This run uses the IHP SG13G2 PDK with a modified .lib file. The gates' delay, capacitance and power values were changed, so the results differ from those of the original IHP SG13G2. The other PDK files (.lef, .gds, wire RC) are unchanged.

<file path="src/rtl/fetch_unit.sv">
// rtl/fetch_unit.sv - SISC instruction fetch: program counter, branch targets, imem req/ack fetch FSM
module fetch_unit #(
    parameter int              PC_W    = 16,
    parameter int              INSTR_W = 32,
    parameter logic [PC_W-1:0] RST_VEC = '0,
    parameter int              TIMEOUT = 15
) (
    input  logic               clk,
    input  logic               rst_f,
    input  logic               pc_rst,
    input  logic               pc_write,
    input  logic               pc_sel,
    input  logic               br_sel,
    input  logic               ir_load,
    output logic               imem_req,
    output logic [PC_W-1:0]    imem_addr,
    input  logic [INSTR_W-1:0] imem_rdata,
    input  logic               imem_ack,
    output logic               fetch_busy,
    output logic               fetch_err,
    output logic [PC_W-1:0]    pc_out,
    output logic [INSTR_W-1:0] ir_out,
    output logic [3:0]         opcode,
    output logic [3:0]         mm,
    output logic [15:0]        imm
);

    localparam int CNT_W = $clog2(TIMEOUT + 1);

    typedef enum logic [1:0] {
        IDLE = 2'd0,
        REQ  = 2'd1,
        ERR  = 2'd2
    } state_t;

    state_t             state_q;
    logic [PC_W-1:0]    pc_q;
    logic [PC_W-1:0]    pc_d;
    logic [PC_W-1:0]    addr_q;
    logic [INSTR_W-1:0] ir_q;
    logic [CNT_W-1:0]   cnt_q;
    logic               req_q;
    logic               busy_q;
    logic               err_q;
    logic [PC_W-1:0]    imm_pc;

    // Immediate is zero-extended or truncated to the PC width.
    assign imm_pc = PC_W'(ir_q[15:0]);

    always_comb begin
        pc_d = pc_q;
        if (pc_rst) begin
            pc_d = RST_VEC;
        end else if (pc_write) begin
            if (!pc_sel)
                pc_d = pc_q + PC_W'(1);
            else if (br_sel)
                pc_d = imm_pc;
            else
                pc_d = pc_q + imm_pc;
        end
    end

    always_ff @(posedge clk or negedge rst_f) begin
        if (!rst_f) begin
            state_q <= IDLE;
            pc_q    <= RST_VEC;
            addr_q  <= '0;
            ir_q    <= '0;
            cnt_q   <= '0;
            req_q   <= 1'b0;
            busy_q  <= 1'b0;
            err_q   <= 1'b0;
        end else begin
            pc_q <= pc_d;
            case (state_q)
                IDLE: begin
                    if (ir_load) begin
                        // Address is the PC before any same-edge update.
                        addr_q  <= pc_q;
                        req_q   <= 1'b1;
                        busy_q  <= 1'b1;
                        cnt_q   <= '0;
                        state_q <= REQ;
                    end
                end
                REQ: begin
                    if (imem_ack) begin
                        ir_q    <= imem_rdata;
                        req_q   <= 1'b0;
                        busy_q  <= 1'b0;
                        state_q <= IDLE;
                    end else if (cnt_q == CNT_W'(TIMEOUT - 1)) begin
                        req_q   <= 1'b0;
                        busy_q  <= 1'b0;
                        err_q   <= 1'b1;
                        state_q <= ERR;
                    end else begin
                        cnt_q <= cnt_q + CNT_W'(1);
                    end
                end
                ERR: begin
                    if (pc_rst) begin
                        err_q   <= 1'b0;
                        state_q <= IDLE;
                    end
                end
                default: begin
                    req_q   <= 1'b0;
                    busy_q  <= 1'b0;
                    state_q <= IDLE;
                end
            endcase
        end
    end

    assign imem_req   = req_q;
    assign imem_addr  = addr_q;
    assign fetch_busy = busy_q;
    assign fetch_err  = err_q;
    assign pc_out     = pc_q;
    assign ir_out     = ir_q;
    assign opcode     = ir_q[31:28];
    assign mm         = ir_q[27:24];
    assign imm        = ir_q[15:0];

endmodule
</file>
<file path="config.mk">
export PLATFORM = ihp-sg13g2
export DESIGN_NAME = fetch_unit
export DESIGN_NICKNAME = d
export VERILOG_FILES = /design/src/rtl/fetch_unit.sv
export SDC_FILE = /design/constraint.sdc
export NUM_CORES = 1
export LEC_CHECK = 0
export BUFFER_PORTS_ARGS = -buffer_cell sg13g2_buf_4
export CORE_ASPECT_RATIO = 1.1
export CORE_UTILIZATION = 50
export CTS_BUF_LIST = sg13g2_buf_8
export CTS_CLUSTER_SIZE = 6
export DETAILED_ROUTE_END_ITERATION = 8
export GPL_TIMING_DRIVEN = 0
export LIB_FILES = /design/modified/sg13g2_stdcell_typ_1p20V_25C.lib
export PLACE_DENSITY = 0.8
export REMOVE_ABC_BUFFERS = 1
export SETUP_SLACK_MARGIN = 0.5
export SLEW_MARGIN = 25
export SYNTH_ARGS = -nofsm -noshare
export SYNTH_HDL_FRONTEND = slang
export SYNTH_SLANG_ARGS = --single-unit
</file>
<file path="constraint.sdc">
create_clock -name clk -period 1.95 [get_ports clk]
set_input_delay 0.39 -clock clk [delete_from_list [all_inputs] [get_ports clk]]
set_output_delay 0.39 -clock clk [all_outputs]
set_load 0.02 [all_outputs]
</file>
<file path="ihp-sg13g2_excerpts/config.mk">
# Excerpt of ihp-sg13g2/config.mk
# The design's config.mk overrides what is set with ?=.
export DONT_USE_CELLS += \
sg13g2_lgcp_1 \
sg13g2_sighold \
sg13g2_slgcp_1 \
sg13g2_dfrbp_2
export CORE_MARGIN ?= 17.5
export PLACE_DENSITY ?= 0.65
export MIN_ROUTING_LAYER    ?= Metal2
export MAX_ROUTING_LAYER    ?= Metal5
</file>
<file path="ihp-sg13g2_excerpts/tech.lef">
# Excerpt of ihp-sg13g2/lef/sg13g2_tech.lef
LAYER Metal2
  TYPE ROUTING ;
  DIRECTION VERTICAL ;
  PITCH 0.48 ;
  WIDTH 0.20 ;
END Metal2
LAYER Metal3
  TYPE ROUTING ;
  DIRECTION HORIZONTAL ;
  PITCH 0.42 ;
  WIDTH 0.20 ;
END Metal3
LAYER Metal4
  TYPE ROUTING ;
  DIRECTION VERTICAL ;
  PITCH 0.48 ;
  WIDTH 0.20 ;
END Metal4
LAYER Metal5
  TYPE ROUTING ;
  DIRECTION HORIZONTAL ;
  PITCH 0.42 ;
  WIDTH 0.20 ;
END Metal5
# Excerpt of ihp-sg13g2/lef/sg13g2_stdcell.lef
SITE CoreSite
  CLASS CORE ;
  SIZE 0.48 BY 3.78 ;
END CoreSite
</file>
<file path="ihp-sg13g2_excerpts/setRC.tcl">
# Excerpt of ihp-sg13g2/setRC.tcl
# Resistance in kohm and capacitance in pF, per um of wire. Final timing uses extracted values instead.
set_layer_rc -layer Metal2 -resistance 2.53519E-03 -capacitance 1.69121E-04
set_layer_rc -layer Metal3 -resistance 1.54329E-03 -capacitance 1.82832E-04
set_layer_rc -layer Metal4 -resistance 6.31424E-04 -capacitance 1.66454E-04
set_layer_rc -layer Metal5 -resistance 6.84051E-04 -capacitance 8.57431E-05
set_wire_rc -signal -resistance 2.07259E-03 -capacitance 1.73072E-04
set_wire_rc -clock -resistance 2.48603E-03 -capacitance 1.44812E-04
</file>
<file path="ihp-sg13g2_excerpts/modified/cells.lib">
/* Modified .lib (not the original IHP SG13G2 values) */
/* An excerpt, not the whole library; the values are the modified ones that the flow read. It holds,
   for a selection of cell families, the type with the most instances after synthesis. Some cells of
   the worst setup path after synthesis are included. Some of that path's arcs have their delay
   table, with only the index points near the path's slews and loads. Where several tables fit an
   arc's edges, the slowest sets its delay; tables that set no delay on this path are left out. The
   other tables are samples, cut to their first index points. Other cells, attributes and tables are
   omitted. */
/* /design/modified/sg13g2_stdcell_typ_1p20V_25C.lib (modified) */
library (sg13g2_stdcell_typ_1p20V_25C) {
  delay_model : table_lookup;
  capacitive_load_unit (1,pf);
  leakage_power_unit : "1pW";
  time_unit : "1ns";
  voltage_unit : "1V";
  input_threshold_pct_fall : 50;
  input_threshold_pct_rise : 50;
  nom_voltage : 1.2;
  output_threshold_pct_fall : 50;
  output_threshold_pct_rise : 50;
  slew_lower_threshold_pct_fall : 20;
  slew_lower_threshold_pct_rise : 20;
  slew_upper_threshold_pct_fall : 80;
  slew_upper_threshold_pct_rise : 80;
  power_lut_template (POWER_7x7ds1) {
    variable_1 : input_transition_time;
    variable_2 : total_output_net_capacitance;
  }
  lu_table_template (TIMING_DELAY_7x7ds1) {
    variable_1 : input_net_transition;
    variable_2 : total_output_net_capacitance;
  }
  power_lut_template (passive_POWER_7x1ds1) {
    variable_1 : input_transition_time;
  }
  cell (sg13g2_a21oi_1) {
    area : 9.072;
    cell_leakage_power : 169.426;
    pin (Y) {
      direction : "output";
      function : "!((A1*A2)+B1)";
      timing () {
        related_pin : "A1";
        timing_sense : negative_unate;
        timing_type : combinational;
        cell_rise (TIMING_DELAY_7x7ds1) {
          index_1 ("0.0186, 0.0966");
          index_2 ("0.001, 0.0234, 0.039");
          values ( \
            "0.0356518, 0.135814, 0.204239", \
            "0.0552123, 0.160483, 0.22923" \
          );
        }
      }
    }
    pin (A1) {
      direction : "input";
      capacitance : 0.00286322;
    }
    pin (A2) {
      direction : "input";
      capacitance : 0.00289702;
    }
    pin (B1) {
      direction : "input";
      capacitance : 0.00273438;
    }
  }
  cell (sg13g2_and2_1) {
    area : 9.072;
    cell_leakage_power : 116.969;
    pin (X) {
      direction : "output";
      function : "(A*B)";
    }
    pin (A) {
      direction : "input";
      capacitance : 0.00264426;
    }
    pin (B) {
      direction : "input";
      capacitance : 0.00263756;
    }
  }
  cell (sg13g2_and3_2) {
    area : 12.7008;
    pin (X) {
      direction : "output";
      function : "(A*B*C)";
      timing () {
        related_pin : "C";
        timing_sense : positive_unate;
        timing_type : combinational;
        cell_rise (TIMING_DELAY_7x7ds1) {
          index_1 ("0.0186, 0.0966");
          index_2 ("0.001, 0.0468, 0.078");
          values ( \
            "0.147513, 0.252427, 0.305745", \
            "0.182939, 0.28818, 0.341926" \
          );
        }
      }
    }
    pin (A) {
      direction : "input";
      capacitance : 0.00265664;
    }
    pin (B) {
      direction : "input";
      capacitance : 0.00262492;
    }
    pin (C) {
      direction : "input";
      capacitance : 0.00262895;
    }
  }
  cell (sg13g2_buf_1) {
    area : 7.2576;
    cell_leakage_power : 144.515;
    pin (X) {
      direction : "output";
      function : "A";
      internal_power () {
        related_pin : "A";
        rise_power (POWER_7x7ds1) {
          index_1 ("0.0186, 0.0966");
          index_2 ("0.001, 0.0234, 0.039");
          values ( \
            "0.00965737, 0.0103503, 0.0103325", \
            "0.00919875, 0.0097667, 0.00989649" \
          );
        }
      }
    }
    pin (A) {
      direction : "input";
      capacitance : 0.00215022;
    }
  }
  cell (sg13g2_buf_16) {
    area : 45.36;
    pin (X) {
      direction : "output";
      function : "A";
      timing () {
        related_pin : "A";
        timing_sense : positive_unate;
        timing_type : combinational;
        cell_rise (TIMING_DELAY_7x7ds1) {
          index_1 ("0.0966, 0.174");
          index_2 ("0.001, 0.3744, 0.624");
          values ( \
            "0.101099, 0.182278, 0.229764", \
            "0.127468, 0.210825, 0.258099" \
          );
        }
      }
    }
    pin (A) {
      direction : "input";
      capacitance : 0.0161974;
    }
  }
  cell (sg13g2_dfrbpq_1) {
    area : 48.9888;
    cell_leakage_power : 587.093;
    pin (Q) {
      direction : "output";
      function : "IQ";
      timing () {
        related_pin : "CLK";
        timing_sense : non_unate;
        timing_type : rising_edge;
        cell_rise (TIMING_DELAY_7x7ds1) {
          index_1 ("0.0186, 0.0966, 0.174");
          index_2 ("0.0234, 0.039, 0.0648");
          values ( \
            "0.23928, 0.286062, 0.363681", \
            "0.280478, 0.327385, 0.404618", \
            "0.30807, 0.354965, 0.432186" \
          );
        }
      }
    }
    pin (CLK) {
      direction : "input";
      capacitance : 0.00240962;
      internal_power () {
        rise_power (passive_POWER_7x1ds1) {
          index_1 ("0.0186, 0.0966, 0.174");
          values ( \
            "0.0219831, 0.0212144, 0.0212669" \
          );
        }
      }
    }
    pin (D) {
      direction : "input";
      capacitance : 0.00123507;
    }
    pin (RESET_B) {
      direction : "input";
      capacitance : 0.00442539;
    }
    ff (IQ,IQN) {
      clear : "RESET_B'";
      clocked_on : "CLK";
      next_state : "D";
    }
  }
  cell (sg13g2_inv_1) {
    area : 5.4432;
    cell_leakage_power : 58.593;
    pin (Y) {
      direction : "output";
      function : "!(A)";
      timing () {
        related_pin : "A";
        timing_sense : negative_unate;
        timing_type : combinational;
        cell_rise (TIMING_DELAY_7x7ds1) {
          index_1 ("0.0186, 0.0966, 0.174");
          index_2 ("0.001, 0.0234");
          values ( \
            "0.0207703, 0.0857459", \
            "0.0402317, 0.128653", \
            "0.0499539, 0.16264" \
          );
        }
      }
    }
    pin (A) {
      direction : "input";
      capacitance : 0.00237998;
    }
  }
  cell (sg13g2_mux2_1) {
    area : 18.144;
    cell_leakage_power : 337.484;
    pin (X) {
      direction : "output";
      function : "(!S*A0)+(S*A1)";
      timing () {
        related_pin : "A0";
        timing_sense : positive_unate;
        timing_type : combinational;
        cell_rise (TIMING_DELAY_7x7ds1) {
          index_1 ("0.0186, 0.0966, 0.174");
          index_2 ("0.001, 0.0234, 0.039");
          values ( \
            "0.0832059, 0.157582, 0.204333", \
            "0.120608, 0.195335, 0.242187", \
            "0.14606, 0.221728, 0.26873" \
          );
        }
      }
      internal_power () {
        related_pin : "S";
        rise_power (POWER_7x7ds1) {
          index_1 ("0.0186, 0.0966");
          index_2 ("0.001, 0.0234, 0.039");
          values ( \
            "0.0104383, 0.010876, 0.0109076", \
            "0.0103332, 0.0107487, 0.0108159" \
          );
        }
      }
    }
    pin (A0) {
      direction : "input";
      capacitance : 0.00286397;
    }
    pin (A1) {
      direction : "input";
      capacitance : 0.00297115;
    }
    pin (S) {
      direction : "input";
      capacitance : 0.00520182;
    }
  }
  cell (sg13g2_nand2_1) {
    area : 7.2576;
    cell_leakage_power : 69.0588;
    pin (Y) {
      direction : "output";
      function : "!(A*B)";
    }
    pin (A) {
      direction : "input";
      capacitance : 0.00314566;
    }
    pin (B) {
      direction : "input";
      capacitance : 0.00324615;
    }
  }
  cell (sg13g2_nand3_1) {
    area : 9.072;
    pin (Y) {
      direction : "output";
      function : "!(A*B*C)";
      timing () {
        related_pin : "C";
        timing_sense : negative_unate;
        timing_type : combinational;
        cell_fall (TIMING_DELAY_7x7ds1) {
          index_1 ("0.0186, 0.0966");
          index_2 ("0.001, 0.0234");
          values ( \
            "0.0565796, 0.190588", \
            "0.082064, 0.221525" \
          );
        }
      }
    }
    pin (A) {
      direction : "input";
      capacitance : 0.00313895;
    }
    pin (B) {
      direction : "input";
      capacitance : 0.00328034;
    }
    pin (C) {
      direction : "input";
      capacitance : 0.0032473;
    }
  }
  cell (sg13g2_nor2_1) {
    area : 7.2576;
    cell_leakage_power : 124.385;
    pin (Y) {
      direction : "output";
      function : "!(A+B)";
      timing () {
        related_pin : "A";
        timing_sense : negative_unate;
        timing_type : combinational;
        cell_rise (TIMING_DELAY_7x7ds1) {
          index_1 ("0.0186, 0.0966");
          index_2 ("0.001, 0.0234");
          values ( \
            "0.0478206, 0.197125", \
            "0.0747961, 0.232606" \
          );
        }
      }
    }
    pin (A) {
      direction : "input";
      capacitance : 0.00276702;
    }
    pin (B) {
      direction : "input";
      capacitance : 0.00265634;
    }
  }
  cell (sg13g2_o21ai_1) {
    area : 9.072;
    cell_leakage_power : 110.177;
    pin (Y) {
      direction : "output";
      function : "!((A1+A2)*B1)";
      timing () {
        related_pin : "A1";
        timing_sense : negative_unate;
        timing_type : combinational;
        cell_fall (TIMING_DELAY_7x7ds1) {
          index_1 ("0.0966, 0.174, 0.3294");
          index_2 ("0.001, 0.0234");
          values ( \
            "0.095908, 0.231287", \
            "0.117751, 0.27025", \
            "0.146026, 0.333459" \
          );
        }
      }
    }
    pin (A1) {
      direction : "input";
      capacitance : 0.00360756;
    }
    pin (A2) {
      direction : "input";
      capacitance : 0.00357444;
    }
    pin (B1) {
      direction : "input";
      capacitance : 0.0034343;
    }
  }
  cell (sg13g2_or2_1) {
    area : 9.072;
    cell_leakage_power : 96.5118;
    pin (X) {
      direction : "output";
      function : "(A+B)";
      timing () {
        related_pin : "A";
        timing_sense : positive_unate;
        timing_type : combinational;
        cell_rise (TIMING_DELAY_7x7ds1) {
          index_1 ("0.0186, 0.0966, 0.174");
          index_2 ("0.001, 0.0234");
          values ( \
            "0.0614397, 0.133352", \
            "0.101948, 0.174431", \
            "0.128072, 0.201502" \
          );
        }
      }
    }
    pin (A) {
      direction : "input";
      capacitance : 0.00214781;
    }
    pin (B) {
      direction : "input";
      capacitance : 0.00199849;
    }
  }
  cell (sg13g2_xnor2_1) {
    area : 14.5152;
    cell_leakage_power : 241.511;
    pin (Y) {
      direction : "output";
      function : "!(A^B)";
      timing () {
        related_pin : "B";
        timing_sense : positive_unate;
        timing_type : combinational;
        when : "A";
        cell_fall (TIMING_DELAY_7x7ds1) {
          index_1 ("0.0186, 0.0966, 0.174");
          index_2 ("0.001, 0.0234, 0.039");
          values ( \
            "0.0848891, 0.192564, 0.267638", \
            "0.12267, 0.233193, 0.308526", \
            "0.147203, 0.25909, 0.334398" \
          );
        }
      }
    }
    pin (A) {
      direction : "input";
      capacitance : 0.00618397;
    }
    pin (B) {
      direction : "input";
      capacitance : 0.00559714;
    }
  }
}
</file>
Results with the modified .lib:
After elaboration in Yosys (flattened, before gate mapping):

Cells that the tools add are included.

* add/sub/neg operators: 3
* equality and inequality tests: 9
* mux-type cells: 21
* reductions and logical operators: 10
* bitwise operators: 1

Operators with widths (number)
* 16-bit two-way mux: 4
* 16-bit by 1-bit adder with 16-bit output (second input constant): 1
* 16-bit adder: 1
* 4-bit two-way mux: 3
* 2-bit != test (second input constant): 5
* 2-bit two-way mux: 4
* 4-bit case mux with 2 select lines: 1
* 4-bit AND reduction: 2
* 1-bit two-way mux: 6
* 2-bit case mux with 3 select lines: 1
* 3-bit AND reduction: 2
* 2-bit nonzero test: 3
* 4-bit by 1-bit adder with 4-bit output (second input constant): 1
* 4-bit equality test (second input constant): 1
* 2-bit AND reduction: 2
* 3-bit != test (second input constant): 1
* 1-bit case mux with 3 select lines: 1
* 2-bit by 1-bit equality test with 1-bit output (second input constant): 1
* 2-bit equality test (second input constant): 1
* 2-bit logical NOT: 1
* 1-bit case mux with 2 select lines: 1
* 1-bit inverter: 1

* output and inout port bits: 91
* input port bits: 40
* word-level logic and storage cells: 51
* bits in registers: 72

Longest topological paths before layout:

* depth in word-level cells: 5
* mapped depth: 11
* mapped depth without buffers: 10

Least setup slack after synthesis:

No wires, ideal clock.

* path kind: register -> register
* start point: register pc_q[0], in the netlist pc_out[0]
* end point: register pc_q[15], in the netlist pc_out[15]
* data arrival time: 1961 ps
* period minus slack after synthesis: 2099 ps
* setup time: 139 ps
* required time: 1811 ps
* slack: -149 ps
* buffers on the path: 1
* stages on the path, launching flop included: 11
* cells stage by stage: dfrbpq_1 -> buf_16 -> and3_2 -> and4_2 -> and4_2 -> and4_2 -> and2_2 -> nand3_1 -> xnor2_1 -> o21ai_1 -> o21ai_1

* cells in the longest elaborated chain, start to end: 5
* elaborated cells on any way between the ends: 6

RTL lines
* start, declared: RTL line 37 `logic [PC_W-1:0] pc_q;`
* start signal, assigned: RTL line 75 `pc_q <= pc_d;`
* 16-bit adder: RTL line 60 `pc_d = pc_q + imm_pc;`
* 16-bit two-way mux: RTL line 57 `else if (br_sel)`
* 16-bit two-way mux (*): RTL line 55 `if (!pc_sel)`
* 16-bit two-way mux (*): RTL line 54 `end else if (pc_write) begin`
* 16-bit two-way mux (*): RTL line 52 `if (pc_rst) begin`

Every way passes the cells marked *; elsewhere a longest branch is shown, timed or not. The select of a mux whose other input is x is not followed.
A chain may end at the register's enable or synchronous reset.

Worst setup path after layout:

* start point: register pc_q[2], in the netlist pc_out[2]
* end point: register pc_q[15], in the netlist pc_out[15]

Same word-level chain as after synthesis.

Use of the excerpt's cells after synthesis:

Instances and area
* dfrbpq_1: number 72, total area 3527.2 µm²
* mux2_1: number 49, total area 889.1 µm²
* buf_1: number 48, total area 348.4 µm²
* nor2_1: number 34, total area 246.8 µm²
* o21ai_1: number 33, total area 299.4 µm²
* a21oi_1: number 32, total area 290.3 µm²
* nand2_1: number 24, total area 174.2 µm²
* xnor2_1: number 20, total area 290.3 µm²
* inv_1: number 19, total area 103.4 µm²
* nand3_1: number 13, total area 117.9 µm²
* and2_1: number 11, total area 99.8 µm²
* or2_1: number 5, total area 45.4 µm²
* buf_16: number 1, total area 45.4 µm²
* and3_2: number 1, total area 12.7 µm²
* other types (19): number 103, total area 1331.3 µm²
* total: number 465, total area 7821.4 µm²

Worst setup path after synthesis, arc by arc:

No wires, ideal clock.

* path kind: register -> register
* launch clock arrival: 0.0000 ns

Arcs
* dfrbpq_1: timing arc CLK to Q, edges rise to rise, slew at the input 0.0000 ns, fanout 2, load capacitance 0.0365 pF, cell delay 0.2686 ns
* buf_16: timing arc A to X, edges rise to rise, slew at the input 0.1679 ns, fanout 10, load capacitance 0.0305 pF, cell delay 0.1320 ns
* and3_2: timing arc C to X, edges rise to rise, slew at the input 0.0311 ns, fanout 4, load capacitance 0.0120 pF, cell delay 0.1785 ns
* and4_2: timing arc D to X, edges rise to rise, slew at the input 0.0604 ns, fanout 4, load capacitance 0.0112 pF, cell delay 0.2424 ns
* and4_2: timing arc D to X, edges rise to rise, slew at the input 0.0684 ns, fanout 4, load capacitance 0.0115 pF, cell delay 0.2465 ns
* and4_2: timing arc D to X, edges rise to rise, slew at the input 0.0690 ns, fanout 3, load capacitance 0.0094 pF, cell delay 0.2416 ns
* and2_2: timing arc B to X, edges rise to rise, slew at the input 0.0643 ns, fanout 4, load capacitance 0.0130 pF, cell delay 0.1494 ns
* nand3_1: timing arc C to Y, edges rise to fall, slew at the input 0.0538 ns, fanout 2, load capacitance 0.0082 pF, cell delay 0.1117 ns
* xnor2_1: timing arc B to Y, edges fall to fall, slew at the input 0.1124 ns, fanout 2, load capacitance 0.0065 pF, cell delay 0.1549 ns
* o21ai_1: timing arc A2 to Y, edges fall to rise, slew at the input 0.0839 ns, fanout 1, load capacitance 0.0037 pF, cell delay 0.1347 ns
* o21ai_1: timing arc A1 to Y, edges rise to fall, slew at the input 0.1076 ns, fanout 1, load capacitance 0.0012 pF, cell delay 0.1005 ns

* data arrival time: 1.9608 ns
* required time: 1.8114 ns
* slack: -0.1495 ns

Results with the modified .lib:
==> results_dict.tcl <==
set metrics [dict create \
    end_kind "register" \
    yosys.area.top_type "dfrbpq_1" \
    wl_per_cell_um 27.5 \
    io_pins 131 \
    leakage_nw 592 \
    yosysSeqAreaShare_pct 45.1 \
    nets 671 \
    fmax_ghz 0.504 \
    die_w_um 154 \
    yosysUniqueCellTypes 33 \
    dp_hpwl_um 13200 \
    finalSetupTns_ns -0.0489 \
    min_period_ns 1.98 \
    drv_slew 0 \
    drv_cap 0 \
    setup-violations-final 3 \
    die_y_um 166 \
    path_max_fanout 3 \
    h-tree-depth 4 \
    outcome "complete, but fails checks" \
    max-vdd-ir-drop_mv 8.27 \
    num_rows 34 \
    dr.pass1.iters 4 \
    post-place-ws_ns -0.338 \
    internal_power_mw 7.04 \
    yosys_warnings 1 \
    drc 0 \
    dieArea_um2 25600 \
    fin_skew_ns 0.00611 \
    taps 0 \
    worstReg2RegEnd "pc_out[15]" \
    clock-sinks 72 \
    cts_hold_repair.buffers 0 \
    min_path_type "reg2reg" \
    syn_area_per_cell_um2 16.8 \
    power_density_nw_per_um2 801 \
    grt_pass1_wl_um 27400 \
    vias_per_cell 6.00 \
    synth_area_um2 7820 \
    ff2ff_setup_slack_ns -0.03 \
    n_antenna_cell 0 \
    globalRouteOverflowTotal 0 \
    worstMarginPinSlew_ns 0.322 \
    start_util_pct 51.3 \
    r2r_cells 10 \
    endpoint "pc_out[15]" \
    vias 3819 \
    synthTopCellsByArea "dfrbpq_1, mux2_1, buf_1, o21ai_1, a21oi_1" \
    seq_power_share_pct 58.8 \
    port-buffer-count 130 \
    cp-start-kind "register" \
    cts_inserted_buffers 17 \
    swShare_pct 15.3 \
    core_area_um2 15200 \
    grt_max_degree 17 \
    drv_fanout 1 \
    track_usage_pct 9.48 \
    path_class "reg2reg" \
    grt_pass1_vias 3895 \
    ys_seq_elements 72 \
    synth_cells 465 \
    drt_iter0_drc 252 \
    yosysMostFrequentCell "dfrbpq_1" \
    period_share_pct 102 \
    synth-main-ff-cell "dfrbpq_1" \
    clkTransAtPathRegs_ns 0.03 \
    violations "fanout limit, setup timing" \
    timing.rr.start "pc_out[2]" \
    cp-startpoint "pc_out[2]" \
    rsz0062_at_grt "true" \
    place_congestion 0.565 \
    slew_headroom_pct 87.1 \
    final_antenna_net_count 0 \
    drive_gt1_share_pct 32.8 \
    wirelength_um 17500 \
    cts_tree "built" \
    min_path_cells 2 \
    p_sw_mw 1.28 \
    p_clk_share_pct 17.7 \
    antenna_found_initial 0 \
    synth.cells.most_frequent "dfrbpq_1, mux2_1, buf_1" \
    hold_violations 0 \
    crit_arrival_ns 2.09 \
    root_buffer "buf_8" \
    worstPathRequired_ns 2.06 \
    clock_latency_ns 0.24 \
    p_comb_share_pct 23.6 \
    area_growth_pct 32.8 \
    cts.path.max_buffers 2 \
    yosysTopAreaCellShare_pct 45.1 \
    setup_ws_ns -0.0326 \
]
## cells in the final DEF (no fill, tap or decap), types with 7 or more instances in the layout
| cell | instances |
|---|---|
| nor3_1 | 7 |
| nand3_1 | 13 |
| nor2b_1 | 8 |
| a21oi_1 | 27 |
| buf_4 | 133 |
| xnor2_1 | 20 |
| dfrbpq_1 | 68 |
| nor2_1 | 24 |
| buf_2 | 13 |
| a22oi_1 | 13 |
| nor2_2 | 10 |
| mux2_1 | 49 |
| xor2_1 | 7 |
| inv_1 | 25 |
| nand2_1 | 23 |
| a21o_1 | 9 |
| nand2b_1 | 10 |
| o21ai_1 | 33 |
| buf_1 | 56 |
| and3_1 | 7 |
| and2_1 | 11 |
| buf_8 | 26 |
## power by group through the flow
stage / Sequential (mW) / Combinational (mW) / Clock [mW]
after global placement: 4.94 / 1.69 / 0
after global routing: 4.93 / 2.07 / 1.56
after CTS: 4.90 / 1.92 / 1.48
after detailed placement: 4.92 / 1.80 / 0
final: 4.89 / 1.96 / 1.47
after floorplan: 5.12 / 0.600 / 0
## critical path, stage by stage (launching register included)
cell and delay [ns]:
dfrbpq_2 0.21, buf_8 0.08, and3_2 0.17, and4_2 0.20
and4_2 0.22, and4_2 0.23, and2_2 0.15, nand3_1 0.15
xnor2_1 0.18, o21ai_1 0.16, o21ai_1 0.12
## timing repair
item / 4_1_cts / 5_1_grt
setup buffers: 23 / 9
endpoints found under the hold margin: 0 / 0
setup endpoints to repair: 24 / 25
gates cloned: 0 / 0
pin swaps: 35 / 29
gates resized for setup: 45 / 22
## worst min-delay path by stage
stage	start	endpoint	slack [ns]
6_report	fetch_busy	fetch_busy	0.34
4_1_cts	imem_rdata[23]	ir_out[23]	0.34
2_1_floorplan	state_q[0]	state_q[1]	0.31
5_1_grt	imem_rdata[25]	ir_out[25]	0.33
3_3_place_gp	fetch_busy	fetch_busy	0.32
3_5_place_dp	state_q[0]	state_q[1]	0.33
## cells by family (layout without fill, tap and decap cells)
family / count (synthesis) / after routing / share of synthesized area, %
compound gates: 93 / 93 / 11.9
mux: 51 / 51 / 11.9
buf+inv: 84 / 256 / 10.4
flops: 72 / 72 / 45.1
simple gates: 138 / 138 / 15.7
xor+xnor: 27 / 27 / 5.01
## registers in the layout (all words and copies together) (netlist names)
signal and cells:
state_q 2, ir_out 32, fetch_err 1, imem_addr 16
pc_out 16, fetch_busy 1, cnt_q 4
## layout make-up
type / instances / area, um2
Clock buffer: 17 / 401
Clock inverter: 8 / 43.5
Fill cell: 728 / 4850
Inverter: 19 / 107
Multi-Input combinational cell: 309 / 3590
Sequential cell: 72 / 3530
Timing Repair Buffer: 212 / 2710
## routing by layer
metal   up-vias  GRT usage (%)  wire length (um)
Metal2     1701           24.1              9180
Metal5        -              0                 0
Metal3      157           14.5              7460
Metal1     1961              -                 -
Metal4        0          0.507               907
## through the flow
stage,instances,instance area [um2],hold slack [ns],power (mW),util [%]
2_1_floorplan,400,7110,0.311,5.72,-
3_3_place_gp,530,9000,0.324,6.64,59.0
3_5_place_dp,580,9360,0.331,6.72,61.4
4_1_cts,628,10200,0.335,8.30,67.1
5_1_grt,637,10400,0.328,8.56,68.2
6_report,637,10400,0.342,8.32,68.2
(Power assumes the default switching activity.)
